**config.mk**
```make
export PLATFORM = ihp-sg13g2
export DESIGN_NAME = thread_fifo_flat
export DESIGN_NICKNAME = d
export VERILOG_FILES = /design/src/rtl/thread_fifo_pkg.sv /design/src/rtl/thread_fifo_if.sv /design/src/rtl/thread_fifo_mem.sv /design/src/rtl/thread_fifo.sv /design/src/flat_wrapper.sv
export SDC_FILE = /design/constraint.sdc
export NUM_CORES = 1
export LEC_CHECK = 0
export BUFFER_PORTS_ARGS = -buffer_cell sg13g2_buf_2
export CORE_UTILIZATION = 62
export DETAILED_ROUTE_END_ITERATION = 12
export GPL_ROUTABILITY_DRIVEN = 0
export PLACE_DENSITY = 0.86
export SETUP_SLACK_MARGIN = 0.4
export SLEW_MARGIN = 5
export SYNTH_ARGS = -nofsm -noshare
export SYNTH_HDL_FRONTEND = slang
export SYNTH_SLANG_ARGS = --single-unit
```
**constraint.sdc**
```tcl
create_clock -name clk -period 2.5 [get_ports clk]
set_clock_uncertainty 0.2 [all_clocks]
set_input_delay 0.125 -clock clk [delete_from_list [all_inputs] [get_ports clk]]
set_output_delay 0.125 -clock clk [all_outputs]
set_load 0.01 [all_outputs]
```
**src/rtl/thread_fifo_pkg.sv**
```systemverilog
// Shared types for the thread generator / ray core path.
// Defines SCREEN_COORD (coordinate width) unless the build already provides it.
`ifndef SCREEN_COORD
`define SCREEN_COORD 10
`endif

package thread_fifo_pkg;

   localparam int unsigned RAY_CORE_SIZE     = 4;
   localparam int unsigned THREAD_FIFO_DEPTH = 4;

   typedef struct packed {
      logic                       DataValid;
      logic [`SCREEN_COORD-1:0]   x;
      logic [`SCREEN_COORD-1:0]   y;
   } ThreadData;

   typedef struct packed {
      ThreadData thread;
      logic      frame_start;
   } RayCoreInput;

endpackage

```
**src/rtl/thread_fifo_if.sv**
```systemverilog
// Push/pop handshake between the thread generator, one thread_fifo and its ray core.
interface thread_fifo_if;
   import thread_fifo_pkg::*;

   ThreadData thread_in;
   logic      full;
   logic      almost_full;
   logic      pop;
   ThreadData thread_out;

   modport master (
      output thread_in,
      output pop,
      input  full,
      input  almost_full,
      input  thread_out
   );

   modport slave (
      input  thread_in,
      input  pop,
      output full,
      output almost_full,
      output thread_out
   );
endinterface

```
**src/rtl/thread_fifo_mem.sv**
```systemverilog
// DEPTH x ThreadData storage: synchronous write, asynchronous read for the show-ahead head.
module thread_fifo_mem
   import thread_fifo_pkg::*;
#(
   parameter int unsigned DEPTH = THREAD_FIFO_DEPTH,
   parameter int unsigned AW    = $clog2(DEPTH)
) (
   input  logic          clk,
   input  logic          we,
   input  logic [AW-1:0] waddr,
   input  ThreadData     wdata,
   input  logic [AW-1:0] raddr,
   output ThreadData     rdata
);

   ThreadData mem [DEPTH];

   always_ff @(posedge clk) begin
      if (we) mem[waddr] <= wdata;
   end

   assign rdata = mem[raddr];

endmodule

```
**src/rtl/thread_fifo.sv**
```systemverilog
// Per-ray-core show-ahead thread queue with registered full/almost_full and sticky overflow.
// Defining THREAD_FIFO_STATS_EN builds the high_water peak-occupancy tracker.
module thread_fifo
   import thread_fifo_pkg::*;
#(
   parameter int unsigned DEPTH             = THREAD_FIFO_DEPTH,
   parameter int unsigned ALMOST_FULL_LEVEL = DEPTH - 1
) (
   input  logic                         clk,
   input  logic                         resetn,
   input  logic                         flush,
   thread_fifo_if.slave                 bus,
   output logic [$clog2(DEPTH+1)-1:0]   count,
   output logic                         overflow,
   output logic [$clog2(DEPTH+1)-1:0]   high_water
);

   localparam int unsigned AW = $clog2(DEPTH);
   localparam int unsigned CW = $clog2(DEPTH + 1);
   localparam logic [CW-1:0] DEPTH_C = CW'(DEPTH);
   localparam logic [CW-1:0] AF_C    = CW'(ALMOST_FULL_LEVEL);

   logic [AW-1:0] wp;
   logic [AW-1:0] rp;
   logic [CW-1:0] cnt_q;
   logic [CW-1:0] cnt_d;
   logic          full_q;
   logic          af_q;
   logic          ovf_q;
   logic          push_ok;
   logic          push_drop;
   logic          pop_ok;
   ThreadData     rdata;
   ThreadData     head;

   // full is the registered flag, so a same-cycle pop never rescues a push
   assign push_ok   = bus.thread_in.DataValid && !full_q && !flush;
   assign push_drop = bus.thread_in.DataValid &&  full_q && !flush;
   assign pop_ok    = bus.pop && (cnt_q != '0) && !flush;

   always_comb begin
      cnt_d = cnt_q;
      if (flush) begin
         cnt_d = '0;
      end else begin
         unique case ({push_ok, pop_ok})
            2'b10:   cnt_d = cnt_q + CW'(1);
            2'b01:   cnt_d = cnt_q - CW'(1);
            default: cnt_d = cnt_q;
         endcase
      end
   end

   always_ff @(posedge clk or negedge resetn) begin
      if (!resetn) begin
         wp     <= '0;
         rp     <= '0;
         cnt_q  <= '0;
         full_q <= 1'b0;
         af_q   <= 1'b0;
         ovf_q  <= 1'b0;
      end else begin
         if (flush) begin
            wp    <= '0;
            rp    <= '0;
            ovf_q <= 1'b0;
         end else begin
            if (push_ok)   wp    <= wp + AW'(1);
            if (pop_ok)    rp    <= rp + AW'(1);
            if (push_drop) ovf_q <= 1'b1;
         end
         cnt_q  <= cnt_d;
         full_q <= (cnt_d == DEPTH_C);
         af_q   <= (cnt_d >= AF_C);
      end
   end

   thread_fifo_mem #(
      .DEPTH (DEPTH),
      .AW    (AW)
   ) u_mem (
      .clk   (clk),
      .we    (push_ok),
      .waddr (wp),
      .wdata (bus.thread_in),
      .raddr (rp),
      .rdata (rdata)
   );

   // Gate the head with occupancy so stale or undefined memory never leaks out
   always_comb begin
      head           = rdata;
      head.DataValid = 1'b1;
      if (cnt_q == '0) head = '0;
   end

   assign bus.thread_out  = head;
   assign bus.full        = full_q;
   assign bus.almost_full = af_q;
   assign count           = cnt_q;
   assign overflow        = ovf_q;

`ifdef THREAD_FIFO_STATS_EN
   logic [CW-1:0] hw_q;

   always_ff @(posedge clk or negedge resetn) begin
      if (!resetn) begin
         hw_q <= '0;
      end else if (cnt_d > hw_q) begin
         hw_q <= cnt_d;
      end
   end

   assign high_water = hw_q;
`else
   assign high_water = '0;
`endif

endmodule

```
**src/flat_wrapper.sv**
```systemverilog
// flat-port wrapper written by rule: the top's interface ports become plain ports
module thread_fifo_flat import thread_fifo_pkg::*;
#(
   parameter int unsigned DEPTH             = THREAD_FIFO_DEPTH,
   parameter int unsigned ALMOST_FULL_LEVEL = DEPTH - 1
)
  (clk, resetn, flush, count, overflow, high_water, bus_thread_in, bus_pop, bus_full, bus_almost_full, bus_thread_out);
  thread_fifo_if bus_i ();
  input  logic clk;
  input  logic resetn;
  input  logic flush;
  output logic [$clog2(DEPTH+1)-1:0] count;
  output logic overflow;
  output logic [$clog2(DEPTH+1)-1:0] high_water;
  input wire logic [$bits(bus_i.thread_in)-1:0] bus_thread_in;
  input wire logic [$bits(bus_i.pop)-1:0] bus_pop;
  output wire logic [$bits(bus_i.full)-1:0] bus_full;
  output wire logic [$bits(bus_i.almost_full)-1:0] bus_almost_full;
  output wire logic [$bits(bus_i.thread_out)-1:0] bus_thread_out;
  assign bus_i.thread_in = bus_thread_in;
  assign bus_i.pop = bus_pop;
  assign bus_full = bus_i.full;
  assign bus_almost_full = bus_i.almost_full;
  assign bus_thread_out = bus_i.thread_out;
  thread_fifo #(.DEPTH(DEPTH), .ALMOST_FULL_LEVEL(ALMOST_FULL_LEVEL)) u_core (.clk(clk), .resetn(resetn), .flush(flush), .bus(bus_i), .count(count), .overflow(overflow), .high_water(high_water));
endmodule
```
# Yosys cells after proc, flatten, opt, wreduce, memory -nomap -nowiden
# Memories as Yosys holds them, arrays and structs flattened.
# Index checks and enable logic that the tools add are counted.
[op_classes]
reduce_logical = 13
addsub = 4
n_mux = 11
eq_ne = 3
n_lt_le_gt_ge = 1
[ops]
columns = ["op", "count"]
rows = [
  ["21-bit two-way mux", 1],
  ["2-bit two-way mux", 4],
  ["1-bit logical AND", 6],
  ["3-bit case mux with 2 select lines", 1],
  ["2-bit nonzero test", 3],
  ["2-bit by 1-bit adder with 2-bit output, second input constant", 2],
  ["1-bit two-way mux", 4],
  ["3-bit by 1-bit adder with 3-bit output, second input constant", 1],
  ["3-bit == test, second input constant", 1],
  ["3-bit by 2-bit greater-or-equal comparator with 1-bit output, second input constant", 1],
  ["3-bit zero test", 1],
  ["3-bit two-way mux", 1],
  ["3-bit nonzero test", 1],
  ["3-bit by 1-bit subtractor with 3-bit output, second input constant", 1],
  ["2-bit by 1-bit == test with 1-bit output, second input constant", 1],
  ["2-bit == test, second input constant", 1],
  ["1-bit zero test", 2],
]
[totals]
register_bits = 10
n_memories = 1
in_bits = 25
ramBits = 84
elab_cells = 39
out_inout_bits = 30
[memory_table]
columns = ["memory", "words", "word_bits", "read_ports", "rd_ports_with_merged_regs", "wr", "line_no", "source"]
rows = [
  ["u_core.u_mem.mem", 4, 21, 1, 0, 1, "thread_fifo_mem.sv:16", "ThreadData mem [DEPTH];"],
]

# Depth between registers and ports, before layout
# Gate-level depths: netlist (run 1).
[depth]
word_depth = 7
ltp_mapped = 5

# Hierarchy
# A second synthesis (run 1) with hierarchy kept.
[hier_totals]
cells_unflattened = 290
area_unflattened_um2 = 7918.0
[by_module_without_submodules]
columns = ["mod", "n_inst", "area_per_inst_um2", "cells_per_inst"]
rows = [
  ["thread_fifo_mem", 1, 6731.4, 209],
  ["thread_fifo", 1, 1186.6, 81],
]

# Worst setup path before layout (run 1)
# No wires, ideal clock.
[synth_timing]
path_kind = "reg2reg"
start = "register u_core.full_q, in the netlist u_core.bus.full"
end = "memory u_core.u_mem.mem[0][0] (netlist bit)"
required_ns = 2.178
path_slack_ns = 1.309
path_buffers = 2
period_less_slack_ns = 1.191
t_arrival_ns = 0.869
stages_incl_launch_ff = 6
path_cell_list = "dfrbpq_1 nand2b_2 buf_8 nor4_2 buf_8 mux2_1"
[synth_via]
elab_chain_cells = 5
[synth_lines]
columns = ["element", "line_no", "source"]
rows = [
  ["start: declaration", "thread_fifo.sv:27", "logic full_q;"],
  ["start signal: assignment", "thread_fifo.sv:73", "full_q <= (cnt_d == DEPTH_C);"],
  ["1-bit zero test", "thread_fifo.sv:37", "assign push_ok = bus.thread_in.DataValid && !full_q && !flush;"],
  ["1-bit logical AND (2 in series)", "thread_fifo.sv:37", ""],
  ["1-bit two-way mux", "thread_fifo_mem.sv:19", "if (we) mem[waddr] <= wdata;"],
  ["1-bit two-way mux (implied by the code)", "thread_fifo_mem.sv:19", ""],
  ["end: declaration", "thread_fifo_mem.sv:16", ""],
]
# No other way between the ends.

# Worst setup path in the final report (run 1)
[layout_timing]
start = "register u_core.rp[0]"
end = "output port bus_thread_out[12]"
[layout_via]
elab_chain_cells = 2
[layout_lines]
columns = ["element", "line_no", "source"]
rows = [
  ["start: declaration", "thread_fifo.sv:24", "logic [AW-1:0] rp;"],
  ["start signal: assignment", "thread_fifo.sv:69", "if (pop_ok) rp <= rp + AW'(1);"],
  ["memory read 4 x 21 bit", "--", ""],
  ["21-bit two-way mux", "thread_fifo.sv:94", "if (cnt_q == '0) head = '0;"],
  ["end: declaration", "flat_wrapper.sv:19", "output wire logic [$bits(bus_i.thread_out)-1:0] bus_thread_out;"],
]
# No other way between the ends.

==> results.py, run 1 <==
metrics = {
    "synthesis": {
        "yosysSeqAreaShare_pct": 57.35,
        "syn_avg_cell_area_um2": 26.97,
        "synth_cell_types": 32,
        "synth_area_mm2": 0.007688,
        "ys_seq_elements": 90,
        "yosys_most_used_dff": "dfrbpq_1",
        "synth_warnings": 1,
        "syn_inst": 285,
    },
    "floorplanning": {
        "fp-row-count": 29,
        "die_h_um": 146.4,
        "die_width_um": 146.4,
        "coreArea_mm2": 0.01215,
        "taps": 0,
        "initial_core_util_pct": 63.25,
        "dieArea_mm2": 0.02142,
        "pin_count": 55,
    },
    "cells_and_area": {
        "final_common_cell": "dfrbpq_1",
        "fin_cells": 465,
        "mostFrequentLayoutCells": "90 x dfrbpq_1, 80 x mux2_1, 80 x tiehi, 53 x buf_2, 24 x dlygate4sd3_1",
        "layout-drive-gt1-share_pct": 16.77,
        "diodes": 0,
        "nets": 486,
        "syn2layout_area_growth_pct": 22.19,
        "final_util_pct": 77.28,
    },
    "sta": {
        "tightest_slew_ns": 0.4585,
        "drv_slew": 0,
        "layout_setup_ws_ns": 0.6884,
        "rsz0062_at_grt": "no",
        "finalSetupViolCount": 0,
        "relSlewSlack_pct": 81.72,
        "timing.final.crit_share_pct": 72.46,
        "drv_fanout": 1,
        "tns_ns": 0,
        "finalCriticalPeriod_ns": 1.812,
        "fmax_ghz": 0.5520,
        "hold_viol": 0,
    },
    "clock_tree": {
        "cts.sinks": 90,
        "clock_latency_ns": 0.34,
        "cts_max_level": 4,
        "post-cts-setup-buffers": 0,
        "clockRootBuffer": "buf_4",
        "clock_path_buffers": 2,
        "cts_buffers": 17,
        "path_clk_slew_ns": 0.03,
        "cts_resized": 0,
        "cts_tree": "done",
    },
    "job": {
        "drv_cap": 0,
    },
    "routing": {
        "drtIter0Drc": 126,
        "drc": 0,
        "vias_per_cell": 5.598,
        "vias": 2603,
        "drt_wl_total_um": 12220,
        "wl_per_cell_um": 26.27,
        "postRouteAntennaNets": 0,
        "first_pass_iters": 4,
    },
    "global_routing": {
        "grt_usage_pct": 8.224,
        "grt_pass1_vias": 2938,
        "grt_first_pass_wirelength_um": 19520,
        "antenna_found_initial": 0,
        "grt_overflow": 0,
        "grt_max_degree": 17,
    },
    "placement": {
        "hpwl_um": 9031,
        "dp_slack_ns": 0.8680,
        "io_buffers": 51,
        "place_inst": 418,
    },
    "min_path": {
        "hold_path.class": "flop to flop",
    },
    "setup_path": {
        "start_kind": "flop",
        "crit_fanout": 8,
        "path_class": "flop to output pin",
        "worstPathRequired_ns": 2.17,
        "critPathCaptureType": "output pin",
        "critPathArrivalTime_ns": 1.49,
    },
    "outcome": {
        "outcome": "complete, but fails checks",
        "violations": "fanout limit",
    },
    "power_and_ir_drop": {
        "p_leak_uw": 0.2431,
        "ir_worst_vdd_v": 0.004726,
        "pwr_density_cell_mw_per_mm2": 438.3,
    },
}
## cells in the mapped netlist (2+ instances only)
cell type / number / share of area, %
nor2_1: 9 / 0.85
nor3_2: 2 / 0.42
a21oi_1: 6 / 0.71
buf_8: 10 / 3.1
o21ai_1: 2 / 0.24
buf_1: 10 / 0.94
mux4_1: 20 / 9.9
nand2_1: 3 / 0.28
xnor2_1: 3 / 0.57
mux2_1: 80 / 19
a221oi_1: 2 / 0.38
nor2b_1: 2 / 0.24
and2_1: 22 / 2.6
inv_1: 2 / 0.14
xor2_1: 3 / 0.57
or3_1: 2 / 0.33
dfrbpq_1: 90 / 57
nand3_1: 2 / 0.24
nor3_1: 2 / 0.24
## repair_timing
| action | 4_1_cts | 5_1_grt |
|---|---|---|
| setup endpoints to repair | 0 | 0 |
| hold buffers | 24 | 0 |
| endpoints found under the hold margin | 93 | 0 |
## layer usage
layer | routed length [µm] | track usage, % | share of wire (%) | up-vias
Metal1 | - | - | - | 1393
Metal2 | 6959 | 22.00 | 57 | 1176
Metal3 | 5079 | 12.07 | 42 | 34
Metal4 | 176 | 0.06478 | 1.4 | 0
Metal5 | 0 | 0 | 0 | -
## worst paths after layout
kind / start / endpoint / slack [ns] / cells after the start
max in group asynchronous: resetn / u_core.count[2] / 1.68 / 3
hold reg to reg: u_core.overflow / u_core.overflow / 0.1 / 2
setup reg to reg: u_core.bus.full / u_core.u_mem.mem[2][6] / 0.93 / 5
hold / removal: u_core.overflow / u_core.overflow / 0.1 / 2
min in group asynchronous: resetn / u_core.wp[0] / 0.15 / 2
setup / recovery: u_core.rp[0] / bus_thread_out[12] / 0.69 / 4
## kinds of logic after synthesis
family,Yosys count,share of synthesized area [%]
multiplexers,100,28.79
flip-flops,90,57.35
AND/OR/NAND/NOR,52,6.585
buffers and inverters,24,4.461
AO/OA/AOI/OAI,11,1.487
XOR/XNOR,6,1.133
other,2,0.1888
## power by group
part | total [µW] | internal [µW] | switching (µW)
clock network | 843 | 490 | 353
registers | 2590 | 2450 | 141
logic | 682 | 441 | 241
total | 4120 | 3380 | 734
## stage by stage
| step | power [µW] | instance area, µm² | hold WS (ns) |
|---|---|---|---|
| finish | 4117 | 9393 | 0.09559 |
| CTS | 4140 | 9393 | 0.1012 |
| global route | 4286 | 9393 | 0.1236 |
| floorplan | 3072 | 8275 | 0.02201 |
| detailed placement | 3276 | 8577 | 0.09177 |
| global placement | 3247 | 8577 | 0.09146 |
## worst max-delay path, stage by stage, from the launching register on
cell and delay (ns):
dfrbpq_1 0.37, buf_2 0.30, mux4_1 0.29, and2_1 0.10, buf_2 0.09
## final cells by class
| class | instances | area [µm²] |
|---|---|---|
| timing repair buffer | 98 | 1025 |
| multi-input combinational | 169 | 2921 |
| sequential | 90 | 4409 |
| tie | 83 | 602.4 |
| clock inverter | 6 | 32.66 |
| clock buffer | 17 | 391.9 |
| fill | 462 | 2762 |
| inverter | 2 | 10.89 |
## sequential cells by signal, summed over array words and instances, names as in the netlist
register,count
u_core.u_mem.mem,80
u_core.count,3
u_core.rp,2
u_core.wp,2
u_core.bus.almost_full,1
u_core.bus.full,1
u_core.overflow,1
No activity file was read; power rests on OpenSTA's default activity.
==> run 2, diff against run 1 <==
--- a/config.mk
+++ b/config.mk
@@ -5,11 +5,12 @@
 export SDC_FILE = /design/constraint.sdc
 export NUM_CORES = 1
 export LEC_CHECK = 0
+export ABC_AREA = 1
 export BUFFER_PORTS_ARGS = -buffer_cell sg13g2_buf_2
-export CORE_UTILIZATION = 62
+export CORE_UTILIZATION = 52
 export DETAILED_ROUTE_END_ITERATION = 12
 export GPL_ROUTABILITY_DRIVEN = 0
-export PLACE_DENSITY = 0.86
+export PLACE_DENSITY = 0.77
 export SETUP_SLACK_MARGIN = 0.4
 export SLEW_MARGIN = 5
 export SYNTH_ARGS = -nofsm -noshare
==> constraint.sdc (replaced) <==
create_clock -name clk -period 1.5 [get_ports clk]
set_clock_uncertainty 0.2 [all_clocks]
set_input_delay 0.075 -clock clk [delete_from_list [all_inputs] [get_ports clk]]
set_output_delay 0.075 -clock clk [all_outputs]
set_load 0.01 [all_outputs]
==> results.py, run 2 <==
metrics = {
    "outcome": {
        "outcome": "complete, but fails checks",
        "violations": "hold timing, fanout limit",
    },
    "routing": {
        "wl_per_cell_um": 26.83,
        "postRouteAntennaNets": 0,
        "first_pass_iters": 4,
        "vias_per_cell": 6.098,
        "drtIter0Drc": 369,
        "vias": 4586,
        "drt_wl_total_um": 20180,
        "drc": 0,
    },
    "setup_path": {
        "start_kind": "input port",
        "critPathArrivalTime_ns": 1.47,
        "cp_top_family": "simple AND/OR/NAND/NOR gates",
        "path_class": "input port to flop",
        "cp_num_buf_inv": 2,
        "cp_slowest_cell": "dlygate4sd3_1",
        "critPathCaptureType": "flop",
        "worstPathRequired_ns": 1.52,
        "crit_fanout": 6,
        "critical_path.max_stage_delay_ns": 0.49,
        "critPathMostFrequentCell": "nand2_1",
        "crit_chain": "buf_2 > dlygate4sd3_1 > a21oi_2 > nand3_1 > nand2_1 > nand2_1 > nand3_1 > nand2_2 > nand2_2 > nand2_1 > nor2b_2",
    },
    "cells_and_area": {
        "diodes": 0,
        "fin_cells": 752,
        "nets": 764,
        "syn2layout_area_growth_pct": 48.25,
        "final_common_cell": "o21ai_1",
        "mostFrequentLayoutCells": "100 x o21ai_1, 84 x dfrbpq_1, 80 x tiehi, 67 x nand2_1, 67 x buf_2",
        "largest_reg_flops": 80,
        "layout-drive-gt1-share_pct": 28.06,
        "top_register": "u_core.u_mem.mem",
        "final_util_pct": 78.54,
    },
    "synthesis": {
        "syn_inst": 509,
        "synth_area_leaders": "dfrbpq_1 56%, o21ai_1 12%, nand2_1 8.4%, a21oi_1 4.7%, nand2b_1 4.7%",
        "syn_avg_cell_area_um2": 15.41,
        "synth_top_area_share_pct": 56.21,
        "ys_seq_elements": 90,
        "synth_area_mm2": 0.007844,
        "yosysSeqAreaShare_pct": 56.21,
        "synth_cell_types": 24,
        "synth_top_area_cell": "dfrbpq_1",
        "yosys_most_used_dff": "dfrbpq_1",
        "yosysMostFrequentCell": "o21ai_1",
        "synth_commonest_cells": "100 x o21ai_1, 91 x nand2_1, 90 x dfrbpq_1, 52 x inv_1",
        "synth_warnings": 1,
    },
    "sta": {
        "relSlewSlack_pct": 89.68,
        "timing.final.crit_share_pct": 96.76,
        "hold_slack_ns": -0.01518,
        "tns_ns": 0,
        "drv_fanout": 1,
        "finalCriticalPeriod_ns": 1.451,
        "drv_slew": 0,
        "rsz0062_at_grt": "yes",
        "hold_viol": 1,
        "finalSetupViolCount": 0,
        "fmax_ghz": 0.6890,
        "tightest_slew_ns": 0.2588,
        "layout_setup_ws_ns": 0.04864,
    },
    "power_and_ir_drop": {
        "ir_worst_vdd_v": 0.008487,
        "combPwrFrac_pct": 18.9,
        "power_switching_uw": 1584,
        "pwr_density_cell_mw_per_mm2": 615.7,
        "power_frac_seq_pct": 59.4,
        "netSwitchingFraction_pct": 22.12,
        "p_leak_uw": 0.3190,
        "internal_power_uw": 5576,
        "clockPowerShare_pct": 21.7,
        "p_total_uw": 7160,
    },
    "global_routing": {
        "grt_pass1_vias": 4190,
        "grt_usage_pct": 9.567,
        "grt_overflow": 0,
        "grt_first_pass_wirelength_um": 27030,
        "grt_max_degree": 17,
        "antenna_found_initial": 0,
    },
    "clock_tree": {
        "cts_tree": "done",
        "cts_max_level": 4,
        "cts.sinks": 90,
        "cts_buffers": 17,
        "clockRootBuffer": "buf_4",
        "clock_path_buffers": 2,
        "clock_latency_ns": 0.34,
        "path_clk_slew_ns": 0.04,
    },
    "floorplanning": {
        "die_width_um": 157.8,
        "initial_core_util_pct": 52.98,
        "dieArea_mm2": 0.02491,
        "fp-row-count": 32,
        "pin_count": 55,
        "die_h_um": 157.8,
        "taps": 0,
        "coreArea_mm2": 0.01481,
    },
    "min_path": {
        "hold_path.class": "input port to flop",
    },
    "placement": {
        "dp_slack_ns": 0.1800,
        "io_buffers": 51,
        "hpwl_um": 10700,
        "place_inst": 654,
    },
    "job": {
        "drv_cap": 0,
    },
}
## run 2: cell types whose count changed in the layout (fill, tap and decap cells not counted), sizes merged, moves of 20 or more
cell / change
o21ai: +98
nand2: +90
buf: +79
mux2: -79
inv: +51
nand2b: +40
a21oi: +37
nand3: +27
and2: -22
mux4: -20
## run 2: worst paths after layout
| path | from | end | slack (ns) | depth (start not counted) |
|---|---|---|---|---|
| max reg2reg | u_core.count[2] | u_core.bus.full | 0.08 | 11 |
| min | flush | u_core.wp[0] | -0.02 | 5 |
| max | flush | u_core.bus.full | 0.05 | 11 |
| max in group asynchronous | resetn | u_core.overflow | 0.68 | 3 |
| min reg2reg | u_core.u_mem.mem[0][17] | u_core.u_mem.mem[0][17] | 0.09 | 2 |
| min in group asynchronous | resetn | u_core.rp[0] | 0.10 | 2 |
## run 2: area by class of cell
cell class / instances / area (µm²)
multi-input combinational: 326 / 3075
sequential: 90 / 4420
inverter: 53 / 313.9
timing repair buffer: 168 / 2727
fill: 518 / 3177
tie: 83 / 602.4
clock inverter: 6 / 32.66
clock buffer: 26 / 457.2
## run 2: worst register-to-register path: cells and delay by family, from the launching register on
kind	cells	stage delay [ns]
flops	1	0.20
compound gates	1	0.10
buf+inv	1	0.08
simple gates	9	0.71
## run 2: routing by layer
layer   up-vias  wire length [µm]  track usage (%)
Metal5        -                 9                0
Metal4        4              1669           0.4782
Metal3      300              7441            13.52
Metal2     2165             11060            25.71
Metal1     2117                 -                -
## run 2: stage by stage
step	cell area, µm²	hold WS, ns
floorplan	8442	-0.06915
global placement	9027	0.06060
detailed placement	9027	0.06208
CTS	11000	-0.05902
global route	11630	-0.03586
finish	11630	-0.01518
## run 2: kinds of logic after synthesis
| logic type | count (synthesis) | synth area share [%] |
|---|---|---|
| xor gates and xnor gates | 1 | 0.1851 |
| other | 2 | 0.1851 |
| buffers and inverters | 91 | 7.472 |
| muxes | 1 | 0.2313 |
| and+or+nand+nor | 181 | 19.04 |
| DFF | 90 | 56.21 |
| AOI/OAI and AO/OA | 143 | 16.68 |
## run 2: what timing repair did
action / in CTS / in global routing
setup buffers: 28 / 14
pin swaps: 32 / 26
endpoints found under the setup margin: 104 / 111
hold buffers: 24 / 1
resized for setup: 135 / 73
endpoints found under the hold margin: 100 / 3
## run 2: power groups by stage
| stage | clock [µW] | sequential, µW | combinational, µW |
|---|---|---|---|
| global route | 1660 | 4300 | 1470 |
| CTS | 1530 | 4210 | 1140 |
| floorplan | 0 | 4180 | 634 |
| finish | 1550 | 4260 | 1350 |
| detailed placement | 0 | 4240 | 892 |
| global placement | 0 | 4230 | 854 |
==> run 3, diff against run 2 <==
--- a/config.mk
+++ b/config.mk
@@ -7,10 +7,10 @@
 export LEC_CHECK = 0
 export ABC_AREA = 1
 export BUFFER_PORTS_ARGS = -buffer_cell sg13g2_buf_2
-export CORE_UTILIZATION = 52
+export CORE_UTILIZATION = 58
 export DETAILED_ROUTE_END_ITERATION = 12
 export GPL_ROUTABILITY_DRIVEN = 0
-export PLACE_DENSITY = 0.77
+export PLACE_DENSITY = 0.81
 export SETUP_SLACK_MARGIN = 0.4
 export SLEW_MARGIN = 5
 export SYNTH_ARGS = -nofsm -noshare
==> constraint.sdc (replaced) <==
create_clock -name clk -period 1.4 [get_ports clk]
set_clock_uncertainty 0.2 [all_clocks]
set_input_delay 0.07 -clock clk [delete_from_list [all_inputs] [get_ports clk]]
set_output_delay 0.07 -clock clk [all_outputs]
set_load 0.01 [all_outputs]
==> results.py, run 3 (same netlist as run 2, synthesis figures left out) <==
metrics = {
    "min_path": {
        "min-delay-start": "bus_pop",
        "worstHoldEndpoint": "u_core.count[0]",
        "min_path_cells": 6,
        "hold_path.class": "input port to flop",
    },
    "routing": {
        "drc": 0,
        "vias_per_cell": 6.599,
        "drtIter0Drc": 536,
        "drt_wl_total_um": 25510,
        "wl_per_cell_um": 33.61,
        "first_pass_iters": 5,
        "postRouteAntennaNets": 0,
        "vias": 5009,
    },
    "cells_and_area": {
        "fin_cells": 759,
        "mostFrequentLayoutCells": "100 x o21ai_1, 84 x dfrbpq_1, 80 x tiehi, 69 x nand2_1, 66 x buf_2",
        "final_common_cell": "o21ai_1",
        "stdcell_area_mm2": 0.01203,
        "diodes": 0,
        "layout-drive-gt1-share_pct": 28.72,
        "largest_reg_flops": 80,
        "fill_cells": 284,
        "final_util_pct": 91.73,
        "syn2layout_area_growth_pct": 53.41,
        "nets": 771,
        "top_register": "u_core.u_mem.mem",
    },
    "outcome": {
        "violations": "fanout limit, setup timing",
        "outcome": "complete, but fails checks",
    },
    "power_and_ir_drop": {
        "combPwrFrac_pct": 20.2,
        "power_switching_uw": 1901,
        "ir_worst_vdd_v": 0.009766,
        "internal_power_uw": 5998,
        "p_total_uw": 7899,
        "netSwitchingFraction_pct": 24.06,
        "clockPowerShare_pct": 21.5,
        "power_frac_seq_pct": 58.2,
        "p_leak_uw": 0.2137,
        "pwr_density_cell_mw_per_mm2": 656.4,
    },
    "global_routing": {
        "grt_overflow": 0,
        "grt_max_degree": 17,
        "grt_usage_pct": 11.64,
        "grt_pass1_vias": 4376,
        "antenna_found_initial": 0,
        "grt_first_pass_wirelength_um": 30450,
    },
    "setup_path": {
        "r2r_end": "u_core.bus.full",
        "crit_chain": "inv_4 > buf_8 > buf_8 > nand2b_1 > nand3_1 > a21oi_2 > buf_2",
        "critPathCaptureType": "output pin",
        "path_class": "flop to output pin",
        "rr_worst_depth": 11,
        "rr_startpoint": "u_core.count[1]",
        "cp_slowest_cell": "dfrbpq_2",
        "crit_fanout": 8,
        "worstPathRequired_ns": 1.13,
        "start_kind": "flop",
        "critical_path.max_stage_delay_ns": 0.22,
        "critPathArrivalTime_ns": 1.26,
        "r2r_slack_ns": -0.09,
        "critPathMostFrequentCell": "buf_8",
        "cp_num_buf_inv": 4,
        "cp_top_family": "buffers and inverters",
    },
    "placement": {
        "hpwl_um": 10600,
        "placed_cell_area_mm2": 0.009126,
        "place_inst": 660,
        "io_buffers": 51,
    },
    "floorplanning": {
        "dieArea_mm2": 0.02289,
        "initial_core_util_pct": 59.79,
        "die_h_um": 151.3,
        "fp-row-count": 30,
        "die_width_um": 151.3,
        "taps": 0,
        "coreArea_mm2": 0.01312,
        "pin_count": 55,
    },
    "clock_tree": {
        "holdBufCountCts": 23,
        "clock_path_buffers": 2,
        "cts_max_level": 4,
        "cts_buffers": 17,
        "clockRootBuffer": "buf_4",
        "path_clk_slew_ns": 0.04,
        "clock_latency_ns": 0.34,
        "cts.sinks": 90,
        "cts_tree": "done",
    },
    "sta": {
        "drv_slew": 0,
        "drv_fanout": 1,
        "tightest_slew_ns": 0.2290,
        "fmax_ghz": 0.6520,
        "finalCriticalPeriod_ns": 1.534,
        "rsz0062_at_grt": "yes",
        "timing.final.crit_share_pct": 109.6,
        "relSlewSlack_pct": 90.87,
        "hold_viol": 0,
        "layout_setup_ws_ns": -0.1337,
        "finalSetupViolCount": 19,
    },
    "job": {
        "drv_cap": 0,
    },
}
-- run 3: cell count changes in the layout (fill, tap and decap cells not counted), sizes merged --
| cell | delta |
|---|---|
| dlygate4sd3 | -1 |
| buf | +8 |
-- run 3: per-stage QoR --
| step | setup TNS (ns) | hold slack (ns) | setup slack (ns) |
|---|---|---|---|
| 4_1_cts | 0 | -0.1278 | 0.03311 |
| 6_report | -0.8943 | 0.007044 | -0.1337 |
| 2_1_floorplan | 0 | -0.07415 | 0.2676 |
| 5_1_grt | -2.703 | -0.01935 | -0.1973 |
| 3_5_place_dp | 0 | 0.06607 | 0.1009 |
| 3_3_place_gp | 0 | 0.05892 | 0.1547 |
-- run 3: final cells by class --
type                       instances  area, µm²  share of cell area, %
sequential                        90       4420                  36.73
timing repair buffer             175       3139                  26.09
multi-input combinational        326       3068                  25.50
tie                               83      602.4                  5.006
clock buffer                      26      457.2                  3.800
inverter                          53      313.9                  2.609
clock inverter                     6      32.66                 0.2714
-- run 3: worst max-delay path by stage --
stage / slack (ns) / to / cells past startpoint / startpoint
after global routing: -0.20 / bus_thread_out[1] / 7 / u_core.rp[0]
final: -0.13 / bus_thread_out[1] / 7 / u_core.rp[0]
after detailed placement: 0.10 / u_core.u_mem.mem[1][1] / 5 / u_core.bus.full
after CTS: 0.03 / bus_thread_out[4] / 7 / u_core.rp[0]
after floorplan: 0.27 / u_core.bus.full / 9 / u_core.count[1]
after global placement: 0.15 / u_core.u_mem.mem[2][4] / 6 / flush
-- run 3: metal layers --
metal / GRT usage, % / routed length [µm] / share of wire (%) / up-vias
Metal1: - / - / - / 2124
Metal2: 32.03 / 12430 / 49 / 2413
Metal3: 15.57 / 9345 / 37 / 457
Metal4: 1.188 / 3684 / 14 / 15
Metal5: 0 / 46 / 0.18 / -
-- run 3: power groups by stage --
stage | clock network (µW) | logic, µW | registers [µW]
2_1_floorplan | 0 | 698 | 4480
3_3_place_gp | 0 | 918 | 4530
3_5_place_dp | 0 | 959 | 4550
4_1_cts | 1630 | 1200 | 4510
5_1_grt | 1810 | 1700 | 4630
6_report | 1700 | 1600 | 4600
-- run 3: worst reg2reg max path: stages, from the launching register on --
cell      delay (ns)
dfrbpq_2        0.20
nor2_2          0.07
buf_2           0.09
nand2_2         0.08
buf_8           0.10
nand2_2         0.06
nand4_1         0.12
nor2b_2         0.13
nand2b_2        0.05
nand2_2         0.06
nor2_2          0.08
nor2b_2         0.13
-- run 3: repair_timing --
item                       CTS  global route
setup buffers               31            13
resized for setup          135            86
cloned                       0             0
setup endpoints to repair  109           114
pin swaps                   22            32
hold endpoints to repair   100             3
